This design was run with modified .lib files in place of the original ASAP7 PDK's. Gate delays, capacitances and power were changed (see the excerpt below), so these are not the results of the original ASAP7. The PDK's .lef, .gds and wire RC files are unchanged.

[config.mk]
export PLATFORM = asap7
export DESIGN_NAME = audio_sdm_dac
export DESIGN_NICKNAME = d
export VERILOG_FILES = /design/src/rtl/audio_sdm_dac.sv
export SDC_FILE = /design/constraint.sdc
export NUM_CORES = 1
export LEC_CHECK = 0
export BC_NLDM_LIB_FILES = /design/modified/asap7sc7p5t_AO_RVT_FF_nldm_211120.lib /design/modified/asap7sc7p5t_INVBUF_RVT_FF_nldm_220122.lib /design/modified/asap7sc7p5t_OA_RVT_FF_nldm_211120.lib /design/modified/asap7sc7p5t_SIMPLE_RVT_FF_nldm_211120.lib /design/modified/asap7sc7p5t_SEQ_RVT_FF_nldm_220123.lib
export BUFFER_PORTS_ARGS = -buffer_cell BUFx3_ASAP7_75t_R
export CORE_MARGIN = 1
export CORE_UTILIZATION = 40
export CORNER = BC
export CTS_BUF_LIST = BUFx16f_ASAP7_75t_R
export DETAILED_ROUTE_END_ITERATION = 7
export GPL_ROUTABILITY_DRIVEN = 0
export GPL_TIMING_DRIVEN = 0
export PLACE_DENSITY_LB_ADDON = 0.2
export SYNTH_ARGS = -nofsm -noshare
export SYNTH_HDL_FRONTEND = slang
export SYNTH_SLANG_ARGS = --single-unit
[constraint.sdc]
# times in ps, capacitances in fF
create_clock -name clk -period 381 [get_ports clk]
set_input_delay 38.1 -clock clk [delete_from_list [all_inputs] [get_ports clk]]
set_output_delay 38.1 -clock clk [all_outputs]
set_load 1 [all_outputs]
[src/rtl/audio_sdm_dac.sv]
// audio_sdm_dac: 2-entry sample FIFO feeding a first-order sigma-delta 1-bit audio DAC
// at a fixed sample rate of clk/SAMPLE_DIV.
module audio_sdm_dac #(
  parameter int DATA_W = 16,
  parameter int SAMPLE_DIV = 250
) (
  input  logic              clk,
  input  logic              rst,
  input  logic [DATA_W-1:0] s_data,
  input  logic              s_valid,
  output logic              s_ready,
  output logic              audio_out,
  output logic              sample_tick,
  output logic              underrun
);
  localparam int CW = $clog2(SAMPLE_DIV);
  logic [CW-1:0] cnt;
  logic [DATA_W-1:0] mem [2];
  logic wr_ptr, rd_ptr;
  logic [1:0] count;
  logic [DATA_W-1:0] cur, acc, u;
  logic [DATA_W:0] sum;
  logic push, pop;
  // Pulses are gated by rst so a reset edge never doubles as a tick.
  always_comb begin
    s_ready = !rst && count != 2'd2;
    sample_tick = !rst && cnt == CW'(SAMPLE_DIV - 1);
    underrun = sample_tick && count == 2'd0;
    push = s_valid && s_ready;
    pop = sample_tick && count != 2'd0;
    u = {~cur[DATA_W-1], cur[DATA_W-2:0]};
    sum = {1'b0, acc} + {1'b0, u};
  end
  always_ff @(posedge clk)
    if (push) mem[wr_ptr] <= s_data;
  always_ff @(posedge clk)
    if (rst) begin
      cnt <= '0;
      wr_ptr <= 1'b0;
      rd_ptr <= 1'b0;
      count <= 2'd0;
      cur <= '0;
      acc <= '0;
      audio_out <= 1'b0;
    end else begin
      cnt <= sample_tick ? '0 : cnt + CW'(1);
      wr_ptr <= wr_ptr ^ push;
      rd_ptr <= rd_ptr ^ pop;
      if (pop) cur <= mem[rd_ptr];
      count <= count + {1'b0, push} - {1'b0, pop};
      acc <= sum[DATA_W-1:0];
      audio_out <= sum[DATA_W];
    end
endmodule

[asap7_excerpts/config.mk]
# Excerpt of asap7/config.mk
# The design's config.mk overrides what is set with ?=.
export DONT_USE_CELLS          = *x1p*_ASAP7* *xp*_ASAP7*
export DONT_USE_CELLS          += SDF* ICG*
export PLACE_DENSITY ?= 0.60
export MIN_ROUTING_LAYER       ?= M2
export MIN_CLK_ROUTING_LAYER   ?= M4
export MAX_ROUTING_LAYER       ?= M7
[asap7_excerpts/tech.lef]
# Excerpt of asap7/lef/asap7_tech_1x_201209.lef
LAYER M1
  TYPE ROUTING ;
  DIRECTION VERTICAL ;
  PITCH 0.036 ;
  WIDTH 0.018 ;
END M1
LAYER M2
  TYPE ROUTING ;
  DIRECTION HORIZONTAL ;
  WIDTH 0.018 ;
  PITCH 0.045 0.036 ;
END M2
LAYER M3
  TYPE ROUTING ;
  DIRECTION VERTICAL ;
  PITCH 0.036 ;
  WIDTH 0.018 ;
END M3
LAYER M4
  TYPE ROUTING ;
  DIRECTION HORIZONTAL ;
  PITCH 0.048 ;
  WIDTH 0.024 ;
END M4
LAYER M5
  TYPE ROUTING ;
  DIRECTION VERTICAL ;
  PITCH 0.048 ;
  WIDTH 0.024 ;
END M5
LAYER M6
  TYPE ROUTING ;
  DIRECTION HORIZONTAL ;
  PITCH 0.064 ;
  WIDTH 0.032 ;
END M6
LAYER M7
  TYPE ROUTING ;
  DIRECTION VERTICAL ;
  PITCH 0.064 ;
  WIDTH 0.032 ;
  TYPE ROUTING ;
  DIRECTION VERTICAL ;
END M7
# Excerpt of asap7/lef/asap7sc7p5t_28_R_1x_220121a.lef
SITE asap7sc7p5t
  CLASS CORE ;
  SIZE 0.054 BY 0.270 ;
END asap7sc7p5t
[asap7_excerpts/setRC.tcl]
# Excerpt of asap7/setRC.tcl
# Resistance in kohm and capacitance in fF, per um of wire. Final timing uses extracted values instead.
set_layer_rc -layer M2 -resistance 4.62311E-02 -capacitance 1.84542E-01
set_layer_rc -layer M3 -resistance 3.63251E-02 -capacitance 1.53955E-01
set_layer_rc -layer M4 -resistance 2.03083E-02 -capacitance 1.89434E-01
set_layer_rc -layer M5 -resistance 1.93005E-02 -capacitance 1.71593E-01
set_layer_rc -layer M6 -resistance 1.18619E-02 -capacitance 1.76146E-01
set_layer_rc -layer M7 -resistance 1.25311E-02 -capacitance 1.47030E-01
set_wire_rc -signal -resistance 3.23151E-02 -capacitance 1.73323E-01
set_wire_rc -clock -resistance 5.13971E-02 -capacitance 1.44549E-01
[asap7_excerpts/modified/cells.lib]
/* modified .lib (not the original values) */
/* An excerpt, not the whole library; the values are the modified ones that the flow read. Cells:
   for some kinds of gate, the type with the most instances after synthesis. It also covers part of
   the worst setup path after synthesis. Delay tables are given for some arcs of that path, cut to
   the rows and columns near its slews and loads. Where several tables fit an arc's edges, the
   slowest sets its delay; tables that set no delay on this path are left out. The other tables are
   samples, cut to their first index points. All files have the units and conditions of the first.
   Everything else is left out. */
/* /design/modified/asap7sc7p5t_AO_RVT_FF_nldm_211120.lib (modified) */
library (asap7sc7p5t_AO_RVT_FF_nldm_211120) {
  delay_model : table_lookup;
  capacitive_load_unit (1,ff);
  leakage_power_unit : "1pW";
  time_unit : "1ps";
  voltage_unit : "1V";
  nom_voltage : 0.77;
  lu_table_template (delay_template_7x7_x1) {
    variable_1 : input_net_transition;
    variable_2 : total_output_net_capacitance;
  }
  power_lut_template (power_template_7x7_x1) {
    variable_1 : input_transition_time;
    variable_2 : total_output_net_capacitance;
  }
  cell (AO21x1_ASAP7_75t_R) {
    area : 0.08748;
    leakage_power () {
      value : 99.2383;
    }
    pin (Y) {
      direction : output;
      function : "(A1 * A2) + (B)";
      max_capacitance : 46.08;
      internal_power () {
        related_pin : "B";
        when : "(!A1 * !A2)";
        rise_power (power_template_7x7_x1) {
          index_1 ("5, 10, 20");
          index_2 ("0.72, 1.44");
          values ( \
            "0.122072, 0.127815", \
            "0.11621, 0.120936", \
            "0.112778, 0.117062" \
          );
        }
      }
    }
    pin (A1) {
      direction : input;
      capacitance : 0.601408;
    }
    pin (A2) {
      direction : input;
      capacitance : 0.615148;
    }
    pin (B) {
      direction : input;
      capacitance : 0.615429;
    }
  }
  cell (AO21x2_ASAP7_75t_R) {
    area : 0.10206;
    pin (Y) {
      direction : output;
      function : "(A1 * A2) + (B)";
      max_capacitance : 92.16;
      timing () {
        related_pin : "A1";
        timing_sense : positive_unate;
        timing_type : combinational;
        cell_fall (delay_template_7x7_x1) {
          index_1 ("5, 10, 20");
          index_2 ("1.44, 2.88");
          values ( \
            "32.1341, 36.7166", \
            "34.7164, 39.2917", \
            "40.5762, 45.0726" \
          );
        }
      }
      timing () {
        related_pin : "A2";
        timing_sense : positive_unate;
        timing_type : combinational;
        cell_fall (delay_template_7x7_x1) {
          index_1 ("10, 20");
          index_2 ("1.44, 2.88");
          values ( \
            "33.2328, 37.7822", \
            "38.8378, 43.3259" \
          );
        }
      }
    }
    pin (A1) {
      direction : input;
      capacitance : 0.601046;
    }
    pin (A2) {
      direction : input;
      capacitance : 0.616491;
    }
    pin (B) {
      direction : input;
      capacitance : 0.616737;
    }
  }
}
/* /design/modified/asap7sc7p5t_INVBUF_RVT_FF_nldm_220122.lib (modified) */
library (asap7sc7p5t_INVBUF_RVT_FF_nldm_211120) {
  lu_table_template (delay_template_7x7_x1) {
    variable_1 : input_net_transition;
    variable_2 : total_output_net_capacitance;
  }
  cell (BUFx2_ASAP7_75t_R) {
    area : 0.0729;
    leakage_power () {
      value : 166.999;
    }
    pin (Y) {
      direction : output;
      function : "A";
      max_capacitance : 92.16;
      timing () {
        related_pin : "A";
        timing_sense : positive_unate;
        timing_type : combinational;
        cell_rise (delay_template_7x7_x1) {
          index_1 ("5, 10, 20");
          index_2 ("1.44, 2.88, 5.76");
          values ( \
            "20.2761, 23.9304, 30.4101", \
            "22.7125, 26.3574, 32.8411", \
            "27.0302, 30.6523, 37.1196" \
          );
        }
      }
    }
    pin (A) {
      direction : input;
      capacitance : 0.542419;
    }
  }
  cell (INVx1_ASAP7_75t_R) {
    area : 0.04374;
    leakage_power () {
      value : 72.408;
    }
    pin (Y) {
      direction : output;
      function : "!A";
      max_capacitance : 46.08;
      timing () {
        related_pin : "A";
        timing_sense : negative_unate;
        timing_type : combinational;
        cell_rise (delay_template_7x7_x1) {
          index_1 ("5, 10");
          index_2 ("0.72, 1.44, 2.88");
          values ( \
            "5.5599, 7.67398, 11.8137", \
            "7.14212, 9.4742, 13.5953" \
          );
        }
      }
    }
    pin (A) {
      direction : input;
      capacitance : 0.560647;
    }
  }
}
/* /design/modified/asap7sc7p5t_OA_RVT_FF_nldm_211120.lib (modified) */
library (asap7sc7p5t_OA_RVT_FF_nldm_211120) {
  lu_table_template (delay_template_7x7_x1) {
    variable_1 : input_net_transition;
    variable_2 : total_output_net_capacitance;
  }
  cell (OA211x2_ASAP7_75t_R) {
    area : 0.11664;
    leakage_power () {
      value : 176.891;
    }
    pin (Y) {
      direction : output;
      function : "(A1 * B * C) + (A2 * B * C)";
      max_capacitance : 92.16;
    }
    pin (A1) {
      direction : input;
      capacitance : 0.643988;
    }
    pin (A2) {
      direction : input;
      capacitance : 0.678799;
    }
    pin (B) {
      direction : input;
      capacitance : 0.52005;
    }
    pin (C) {
      direction : input;
      capacitance : 0.532241;
    }
  }
  cell (OA21x2_ASAP7_75t_R) {
    area : 0.10206;
    pin (Y) {
      direction : output;
      function : "(A1 * B) + (A2 * B)";
      max_capacitance : 92.16;
      timing () {
        related_pin : "A1";
        timing_sense : positive_unate;
        timing_type : combinational;
        cell_rise (delay_template_7x7_x1) {
          index_1 ("20, 40, 80");
          index_2 ("1.44, 2.88, 5.76");
          values ( \
            "29.3191, 33.0093, 39.3765", \
            "35.3685, 39.1511, 45.5942", \
            "43.3978, 47.2316, 53.6189" \
          );
        }
      }
    }
    pin (A1) {
      direction : input;
      capacitance : 0.735845;
    }
    pin (A2) {
      direction : input;
      capacitance : 0.771703;
    }
    pin (B) {
      direction : input;
      capacitance : 0.757222;
    }
  }
}
/* /design/modified/asap7sc7p5t_SIMPLE_RVT_FF_nldm_211120.lib (modified) */
library (asap7sc7p5t_SIMPLE_RVT_FF_nldm_250407) {
  lu_table_template (delay_template_7x7) {
    variable_1 : input_net_transition;
    variable_2 : total_output_net_capacitance;
  }
  power_lut_template (power_template_7x7) {
    variable_1 : input_transition_time;
    variable_2 : total_output_net_capacitance;
  }
  cell (AND3x1_ASAP7_75t_R) {
    area : 0.08748;
    cell_leakage_power : 157.982;
    leakage_power () {
      value : 157.982;
    }
    pin (Y) {
      direction : output;
      function : "(A * B * C)";
      max_capacitance : 46.08;
      timing () {
        related_pin : "A";
        timing_sense : positive_unate;
        timing_type : combinational;
        cell_rise (delay_template_7x7) {
          index_1 ("5, 10");
          index_2 ("0.72, 1.44");
          values ( \
            "17.7982, 20.6908", \
            "19.2171, 22.0937" \
          );
        }
      }
    }
    pin (A) {
      direction : input;
      capacitance : 0.607589;
    }
    pin (B) {
      direction : input;
      capacitance : 0.569576;
    }
    pin (C) {
      direction : input;
      capacitance : 0.600238;
    }
  }
  cell (FAx1_ASAP7_75t_R) {
    area : 0.20412;
    pin (CON) {
      direction : output;
      function : "(!A * !B) + (!A * !CI) + (!B * !CI)";
      max_capacitance : 46.08;
      timing () {
        related_pin : "CI";
        timing_sense : negative_unate;
        timing_type : combinational;
        when : "(A * !B)";
        cell_fall (delay_template_7x7) {
          index_1 ("20, 40");
          index_2 ("0.72, 1.44, 2.88");
          values ( \
            "22.7109, 27.3887, 36.2596", \
            "28.5001, 34.6665, 45.0932" \
          );
        }
      }
    }
    pin (SN) {
      direction : output;
      function : "(A * B * !CI) + (A * !B * CI) + (!A * B * CI) + (!A * !B * !CI)";
      max_capacitance : 46.08;
    }
    pin (A) {
      direction : input;
      capacitance : 1.98198;
    }
    pin (B) {
      direction : input;
      capacitance : 2.17472;
    }
    pin (CI) {
      direction : input;
      capacitance : 1.60175;
    }
  }
  cell (MAJx2_ASAP7_75t_R) {
    area : 0.13122;
    cell_leakage_power : 313.748;
    leakage_power () {
      value : 313.748;
    }
    pin (Y) {
      direction : output;
      function : "(A * B) + (A * C) + (B * C)";
      max_capacitance : 92.16;
    }
    pin (A) {
      direction : input;
      capacitance : 0.640286;
    }
    pin (B) {
      direction : input;
      capacitance : 1.21318;
    }
    pin (C) {
      direction : input;
      capacitance : 1.04475;
    }
  }
  cell (NAND2x1_ASAP7_75t_R) {
    area : 0.08748;
    cell_leakage_power : 126.329;
    leakage_power () {
      value : 126.329;
    }
    pin (Y) {
      direction : output;
      function : "(!A) + (!B)";
      max_capacitance : 46.08;
      timing () {
        related_pin : "A";
        timing_sense : negative_unate;
        timing_type : combinational;
        cell_rise (delay_template_7x7) {
          index_1 ("5, 10, 20");
          index_2 ("0.72, 1.44, 2.88");
          values ( \
            "8.60798, 10.8305, 15.1507", \
            "10.4273, 12.6631, 17.0127", \
            "13.6467, 16.3069, 20.828" \
          );
        }
      }
    }
    pin (A) {
      direction : input;
      capacitance : 1.31636;
    }
    pin (B) {
      direction : input;
      capacitance : 1.31827;
    }
  }
  cell (NOR2x1_ASAP7_75t_R) {
    area : 0.08748;
    cell_leakage_power : 113.306;
    leakage_power () {
      value : 113.306;
    }
    pin (Y) {
      direction : output;
      function : "(!A * !B)";
      max_capacitance : 46.08;
      timing () {
        related_pin : "A";
        timing_sense : negative_unate;
        timing_type : combinational;
        cell_rise (delay_template_7x7) {
          index_1 ("40, 80, 160");
          index_2 ("0.72, 1.44, 2.88");
          values ( \
            "17.2582, 21.4823, 28.7737", \
            "20.8847, 26.5346, 35.8049", \
            "24.9588, 32.5938, 44.9493" \
          );
        }
      }
      internal_power () {
        related_pin : "B";
        rise_power (power_template_7x7) {
          index_1 ("5, 10, 20");
          index_2 ("0.72, 1.44");
          values ( \
            "0.710988, 0.727419", \
            "0.69272, 0.706346", \
            "0.689492, 0.696405" \
          );
        }
      }
    }
    pin (A) {
      direction : input;
      capacitance : 1.1766;
    }
    pin (B) {
      direction : input;
      capacitance : 1.19253;
    }
  }
  cell (OR2x2_ASAP7_75t_R) {
    area : 0.08748;
    cell_leakage_power : 255.25;
    leakage_power () {
      value : 255.25;
    }
    pin (Y) {
      direction : output;
      function : "(A) + (B)";
      max_capacitance : 92.16;
    }
    pin (A) {
      direction : input;
      capacitance : 0.671719;
    }
    pin (B) {
      direction : input;
      capacitance : 0.669289;
    }
  }
  cell (OR5x1_ASAP7_75t_R) {
    area : 0.11664;
    pin (Y) {
      direction : output;
      function : "(A) + (B) + (C) + (D) + (E)";
      max_capacitance : 46.08;
      timing () {
        related_pin : "C";
        timing_sense : positive_unate;
        timing_type : combinational;
        cell_fall (delay_template_7x7) {
          index_1 ("10, 20, 40, 80");
          index_2 ("0.72, 1.44, 2.88");
          values ( \
            "34.9746, 38.5978, 44.4707", \
            "37.0205, 40.6405, 46.5107", \
            "40.7442, 44.4263, 50.3385", \
            "46.3655, 50.1332, 56.2509" \
          );
        }
      }
    }
    pin (A) {
      direction : input;
      capacitance : 0.663788;
    }
    pin (B) {
      direction : input;
      capacitance : 0.611299;
    }
    pin (C) {
      direction : input;
      capacitance : 0.608955;
    }
    pin (D) {
      direction : input;
      capacitance : 0.60943;
    }
    pin (E) {
      direction : input;
      capacitance : 0.657129;
    }
  }
  cell (XOR2x2_ASAP7_75t_R) {
    area : 0.16038;
    cell_leakage_power : 291.782;
    leakage_power () {
      value : 291.782;
    }
    pin (Y) {
      direction : output;
      function : "(A * !B) + (!A * B)";
      max_capacitance : 92.16;
      timing () {
        related_pin : "A";
        timing_sense : non_unate;
        timing_type : combinational;
        cell_rise (delay_template_7x7) {
          index_1 ("5, 10");
          index_2 ("1.44, 2.88");
          values ( \
            "26.9915, 30.0124", \
            "28.7061, 31.7317" \
          );
        }
      }
    }
    pin (A) {
      direction : input;
      capacitance : 1.05558;
    }
    pin (B) {
      direction : input;
      capacitance : 1.14664;
    }
  }
}
/* /design/modified/asap7sc7p5t_SEQ_RVT_FF_nldm_220123.lib (modified) */
library (asap7sc7p5t_SEQ_RVT_FF_nldm_220123) {
  lu_table_template (delay_template_7x7) {
    variable_1 : input_net_transition;
    variable_2 : total_output_net_capacitance;
  }
  power_lut_template (passive_power_template_7x1) {
    variable_1 : input_transition_time;
  }
  cell (DFFHQNx1_ASAP7_75t_R) {
    area : 0.2916;
    leakage_power () {
      value : 394.829;
    }
    pin (QN) {
      direction : output;
      function : "IQN";
      max_capacitance : 46.08;
      timing () {
        related_pin : "CLK";
        timing_sense : non_unate;
        timing_type : rising_edge;
        cell_fall (delay_template_7x7) {
          index_1 ("5, 10, 20");
          index_2 ("2.88, 5.76, 11.52");
          values ( \
            "66.0891, 80.1765, 103.673", \
            "68.5211, 82.6069, 106.08", \
            "72.8298, 86.9202, 110.441" \
          );
        }
      }
    }
    pin (CLK) {
      direction : input;
      capacitance : 0.647292;
      internal_power () {
        when : "(!D * !QN)";
        fall_power (passive_power_template_7x1) {
          index_1 ("5, 10");
          values ( \
            "1.02191, 1.01366" \
          );
        }
      }
    }
    pin (D) {
      direction : input;
      capacitance : 0.770474;
    }
    ff (IQN,IQNN) {
      clocked_on : "CLK";
      next_state : "!D";
    }
  }
}
Results with the modified .lib:
# Yosys cells after proc, flatten, opt, wreduce, memory -nomap -nowiden
# Memory sizes are Yosys's and may differ from the RTL's. A register that Yosys moved wholly into a read port is not among the register bits.
# Cells that the tools add are included.
[totals]
mem_count = 1
ram_bits = 32
in_bits = 19
regBits = 29
[mem_list]
columns = ["memory", "depth", "width", "rd", "rd_clocked_by_memory_dff", "write_ports", "line_no", "text"]
rows = [
  ["mem", 2, 16, 1, 1, 1, "18", "logic [DATA_W-1:0] mem [2];"],
]
[classes]
eq_ne = 2
bitwise = 3
n_addsub = 4
mux = 2
n_reduce_logical = 9
[op_table]
columns = ["operator", "count"]
rows = [
  ["adder 16 x 16 -> 17 bit", 1],
  ["adder 8 x 1 -> 8 bit, second input constant", 1],
  ["== test 8 bit, second input constant", 1],
  ["logical AND 1 bit", 5],
  ["adder 2 x 1 -> 2 bit", 1],
  ["logical NOT 2 bit", 1],
  ["two-way mux 1 bit", 2],
  ["!= test 2 bit, second input constant", 1],
  ["nonzero test 2 bit", 1],
  ["OR reduction 2 bit", 1],
  ["subtractor 2 x 1 -> 2 bit", 1],
  ["bitwise XOR 1 bit", 2],
  ["logical NOT 1 bit", 1],
  ["NOT 1 bit", 1],
]

# Logic depth before layout (Yosys ltp)
[depth]
ltp_word = 5
mapped_depth = 8
mapped_depth_nobuf = 8

# Worst setup path after synthesis
# OpenSTA, ideal clock, no wires.
[synth_timing]
path_type = "register to register"
from = "reg cur[0] (read register of mem)"
to = "reg acc[12]"
stages_incl_launch_ff = 9
t_arrival_ps = 374.0
setup_time_ps = 24.2
synth_period_minus_slack_ps = 398.2
required_ps = 356.8
path_slack_ps = -17.2
n_path_buf = 0
cell_sequence = "DFFHQNx1 NOR2x1 FAx1 OA211x2 OR5x1 AO21x2 AO21x2 AOI21x1 OA21x2"
[synth_via]
elab_chain_len = 1
[synth_lines]
columns = ["element", "line_no", "text"]
rows = [
  ["start, declared", "21", "logic [DATA_W-1:0] cur, acc, u;"],
  ["adder 16 x 16 -> 17 bit", "32", "sum = {1'b0, acc} + {1'b0, u};"],
  ["end signal, assigned", "51", "acc <= sum[DATA_W-1:0];"],
  ["end, declared", "21", ""],
]
# Every way passes these cells.
# A chain may end at the register's enable or synchronous reset.

# Worst setup path in the final report
[layout_timing]
from = "reg acc[0]"
to = "reg audio_out"
[layout_via]
elab_chain_len = 1
[layout_lines]
columns = ["element", "line_no", "text"]
rows = [
  ["adder 16 x 16 -> 17 bit", "32", ""],
  ["end signal, assigned", "52", "audio_out <= sum[DATA_W];"],
  ["end, declared", "12", "output logic audio_out,"],
]
# Every way passes these cells.

# Cells and area after synthesis, for the excerpt's cell types
[synth_cells_by_type]
columns = ["lib_cell", "count", "area_um2"]
rows = [
  ["DFFHQNx1", 77, 22.453],
  ["AO21x1", 55, 4.811],
  ["NOR2x1", 55, 4.811],
  ["NAND2x1", 34, 2.974],
  ["INVx1", 29, 1.268],
  ["BUFx2", 26, 1.895],
  ["AND3x1", 18, 1.575],
  ["XOR2x2", 17, 2.726],
  ["OA211x2", 17, 1.983],
  ["OR2x2", 15, 1.312],
  ["OA21x2", 13, 1.327],
  ["MAJx2", 9, 1.181],
  ["OR5x1", 3, 0.350],
  ["AO21x2", 2, 0.204],
  ["FAx1", 1, 0.204],
  ["types not in the excerpt (20)", 71, 8.413],
  ["total", 442, 57.489],
]

# Cell delays on the worst setup path before layout
# OpenSTA, ideal clock, no wires.
[synth_launch]
path_type = "register to register"
launch_clock_arrival_ps = 0.0
[synth_path_arcs]
columns = ["lib_cell", "pins", "edge_in_out", "in_slew_ps", "fanout", "load_fF", "cell_delay_ps", "out_arrival_ps"]
rows = [
  ["DFFHQNx1", "CLK -> QN", "rise -> fall", 0.0, 4, 4.23, 70.3, 70.3],
  ["NOR2x1", "A -> Y", "fall -> rise", 49.4, 1, 1.60, 23.5, 93.8],
  ["FAx1", "CI -> CON", "rise -> fall", 30.2, 3, 2.85, 40.5, 134.4],
  ["OA211x2", "C -> Y", "fall -> fall", 57.6, 2, 2.07, 66.7, 201.0],
  ["OR5x1", "C -> Y", "fall -> fall", 20.2, 3, 1.67, 41.6, 242.6],
  ["AO21x2", "A1 -> Y", "fall -> fall", 18.8, 3, 2.26, 42.4, 285.1],
  ["AO21x2", "A2 -> Y", "fall -> fall", 18.8, 3, 2.26, 40.8, 325.8],
  ["AOI21x1", "A2 -> Y", "fall -> rise", 18.9, 1, 0.73, 19.1, 345.0],
  ["OA21x2", "A1 -> Y", "rise -> rise", 24.9, 1, 0.77, 29.1, 374.0],
]
[synth_capture]
t_arrival_ps = 374.0
required_ps = 356.8
path_slack_ps = -17.2

Results with the modified .lib:
==> flow_summary_export.csv <==
group,metric,value,unit
timing,setup_viol,2,
hold_path,hold_end,"mem[1][8]$_DFFE_PP_",
clock_tree,cts-htree-levels,3,
timing,post-route-period-util,103.7,%
setup_path,slowest_delay,73,ps
synthesis,synth_nets,462,
routing,wl_m2,437,µm
setup_path,cp_cell_sequence,"NOR2x1, FAx1, OA211x2, OR5x1, AO21x2, AO21x2, AO21x1, AOI21x1",
cells_and_area,layout_common_cells,"DFFHQNx1, NOR2x1, AO21x1",
clock_tree,cts.sinks,77,
setup_path,r2r-end,"audio_out$_SDFF_PP0_",
timing,holdWs,2.372,ps
synthesis,synth_flop_cell,"DFFHQNx1",
routing,m4_length,44,µm
setup_path,path_common_cell,"AO21x2",
synthesis,synth_comb_area_leader,"simple AND/OR/NAND/NOR gates",
routing,drc,0,
setup_path,endpoint_kind,"register",
cells_and_area,final_common_cell,"DFFHQNx1",
hold_path,hold_start,"s_data[8]",
synthesis,synth.distinct_cells,35,
synthesis,synth-simple-area-share,24.37,%
timing,max_freq,2530,MHz
place,dp_hpwl,708.6,µm
floorplan,ios,23,
place,dp_slack,-33.67,ps
setup_path,path_delay_family,"compound AO/OA/AOI/OAI gates",
global_routing,grt_usage,6.498,%
synthesis,ys_ff_latch,77,
clock_tree,cts_max_path_buffers,2,
synthesis,yosys.area_share.xor_xnor,7.253,%
routing,wire_per_inst,1.676,µm
timing,slew_headroom,76.26,%
global_routing,grt_overflow,0,
floorplan,core,141.8,µm²
setup_path,critPathRequiredTime,420,ps
run_status,status,"complete, but fails checks",
routing,routed_via_density,6.376,
timing,setup_slack,-14.29,ps
setup_path,cp_slowest_cell,"DFFHQNx1",
cells_and_area,area_delta_synth_final,16.23,%
clock_tree,clkLatencyLatePin,62,ps
setup_path,ff2ff_path_depth,8,
routing,num_vias,3717,
floorplan,design.die.area,195.7,µm²
clock_tree,tritoncts,"built",
routing,drt_iter0_markers,88,
clock_tree,cts_root_buffer,"BUFx16f",
setup_path,crit_fanout,3,
setup_path,worst-path-buf-inv,0,
power_and_ir_drop,ir_drop,4394,µV
cells_and_area,utilization,47.13,%
timing,slew_violations,0,
synthesis,yosysWarnings,1,
setup_path,startpoint_type,"register",
timing,period_minus_slack,395.3,ps
clock_tree,cts_buffers,9,
routing,wl_m3,469,µm
cells_and_area,antennaDiodeCount,0,
floorplan,die_y,13.99,µm
setup_path,rr_startpoint,"acc[0]$_SDFF_PP0_",
floorplan,start_util,40.55,%
power_and_ir_drop,power_leakage,93.44,nW
global_routing,grt_start_max_net_pins,13,
setup_path,critPathKind,"reg -> reg",
setup_path,rrSetupSlack,-14,ps
synthesis,syn-instance-count,442,
global_routing,grt_pass1_vias,3447,
synthesis,synth_fa_ha_area_share,2.663,%
routing,wirelength,977,µm
timing,finalClockSkew,5.787,ps
global_routing,grt_pass1_wl,1617,µm
cells_and_area,fill_cells,767,
clock_tree,clk_pin_slew_worst_paths,15,ps
run,maxCapViolations,0,
power_and_ir_drop,powerDensity,15670,nW/µm²
cells_and_area,layout-drive-gt1-share,37.37,%
timing,tightest_slew,75.96,ps
timing,grt_setup_unrepaired,"yes",
timing,hold_viol,0,
cells_and_area,num-nets-final,511,
floorplan,rows,44,
run_status,violations,"setup timing",
routing,first_pass_iters,2,
synthesis,synth-compound-area-share,20.59,%
hold_path,hold_class,"in -> reg",
place,portBuffers,21,
synthesis,avgSynthCellArea,0.1301,µm²
hold_path,whs_path_depth,2,
routing,ant_nets,0,
synthesis,synth-async-reset-ratio,0,%
setup_path,cp.arrival,435,ps
floorplan,die-width,13.99,µm
synthesis,ys_seq_area_share,39.06,%
synthesis,syn_area,57.49,µm²
setup_path,cp.depth,8,
[repair_timing]
action	4_1_cts	5_1_grt
gates resized for setup	1	0
gates cloned	0	0
setup buffers	2	2
hold buffers	7	6
hold endpoints to repair	14	6
setup endpoints to repair	3	2
pin swaps	5	4
[per-layer routing]
| layer | share of wire, % | vias to the layer above | global-route usage (%) |
|---|---|---|---|
| M1 | - | 1569 | - |
| M3 | 48 | 106 | 12.67 |
| M6 | 0 | 0 | 0 |
| M4 | 4.5 | 24 | 1.900 |
| M5 | 2.7 | 0 | 2.389 |
| M7 | 0 | - | 0 |
| M2 | 45 | 2018 | 14.70 |
[synth_stat cells (all sizes together) (7+ instances only)]
cell    count  area (µm²)
DFFHQN     77       22.45
AO21       57       5.016
NOR2       55       4.811
NAND2      34       2.974
BUF        29       2.216
INV        29       1.268
AND3       18       1.575
AND2       17       1.487
OA211      17       1.983
XOR2       17       2.726
OR2        15       1.312
OA21       13       1.327
MAJ        10       1.327
AOI21       9       1.050
XNOR2       9       1.443
OR3         7      0.6124
[how the worst max path moves through the flow]
stage,startpoint,endpoint
CTS,cur[0]$_SDFFE_PP0P_,audio_out$_SDFF_PP0_
global route,cur[0]$_SDFFE_PP0P_,audio_out$_SDFF_PP0_
floorplan,cur[0]$_SDFFE_PP0P_,acc[12]$_SDFF_PP0_
finish,acc[0]$_SDFF_PP0_,audio_out$_SDFF_PP0_
global placement,cur[0]$_SDFFE_PP0P_,acc[12]$_SDFF_PP0_
detailed placement,cur[0]$_SDFFE_PP0P_,acc[12]$_SDFF_PP0_
[final cells by class]
class | instances | area [µm²] | area share [%]
inverters | 29 | 1.268 | 1.898
plain buffers | 29 | 2.216 | 3.317
multi-input cells | 307 | 31.55 | 47.22
flip-flops and latches | 77 | 22.47 | 33.62
clock inverters | 6 | 0.7290 | 1.091
repair buffers | 38 | 3.135 | 4.691
clock buffers | 9 | 2.887 | 4.320
well taps | 88 | 2.566 | 3.840
[sequential cells by signal (all words and copies together), names as in the netlist]
signal     count
acc           16
audio_out      1
cnt            8
count          2
cur           16
mem           32
rd_ptr         1
wr_ptr         1
[logic make-up (layout without fill, tap and decap cells)]
family	Yosys count	count (layout)
AO/OA/AOI/OAI	113	113
adder cells (fa/ha/maj)	11	11
XOR/XNOR	26	26
AND/OR/NAND/NOR	157	157
flip-flops	77	77
buffers and inverters	58	111
[where the power goes]
part / internal, W / switching, W / total, W
combinational: 0.0000701 / 0.0000460 / 0.000116
sequential: 0.000514 / 0.0000321 / 0.000546
clock: 0.000232 / 0.000153 / 0.000385
total: 0.000816 / 0.000231 / 0.00105
[metrics by stage]
step	setup TNS (ps)	cells	area [µm²]	power, W
after detailed placement	-67.14	551	61.89	0.0006746
after global routing	-40.04	583	66.82	0.001070
after floorplan	-16.41	442	57.49	0.0006574
final	-15.82	583	66.82	0.001047
after CTS	-45.65	575	66.21	0.001050
after global placement	-64.74	551	61.89	0.0006734
Note: power is estimated with default switching activity, not from simulation.
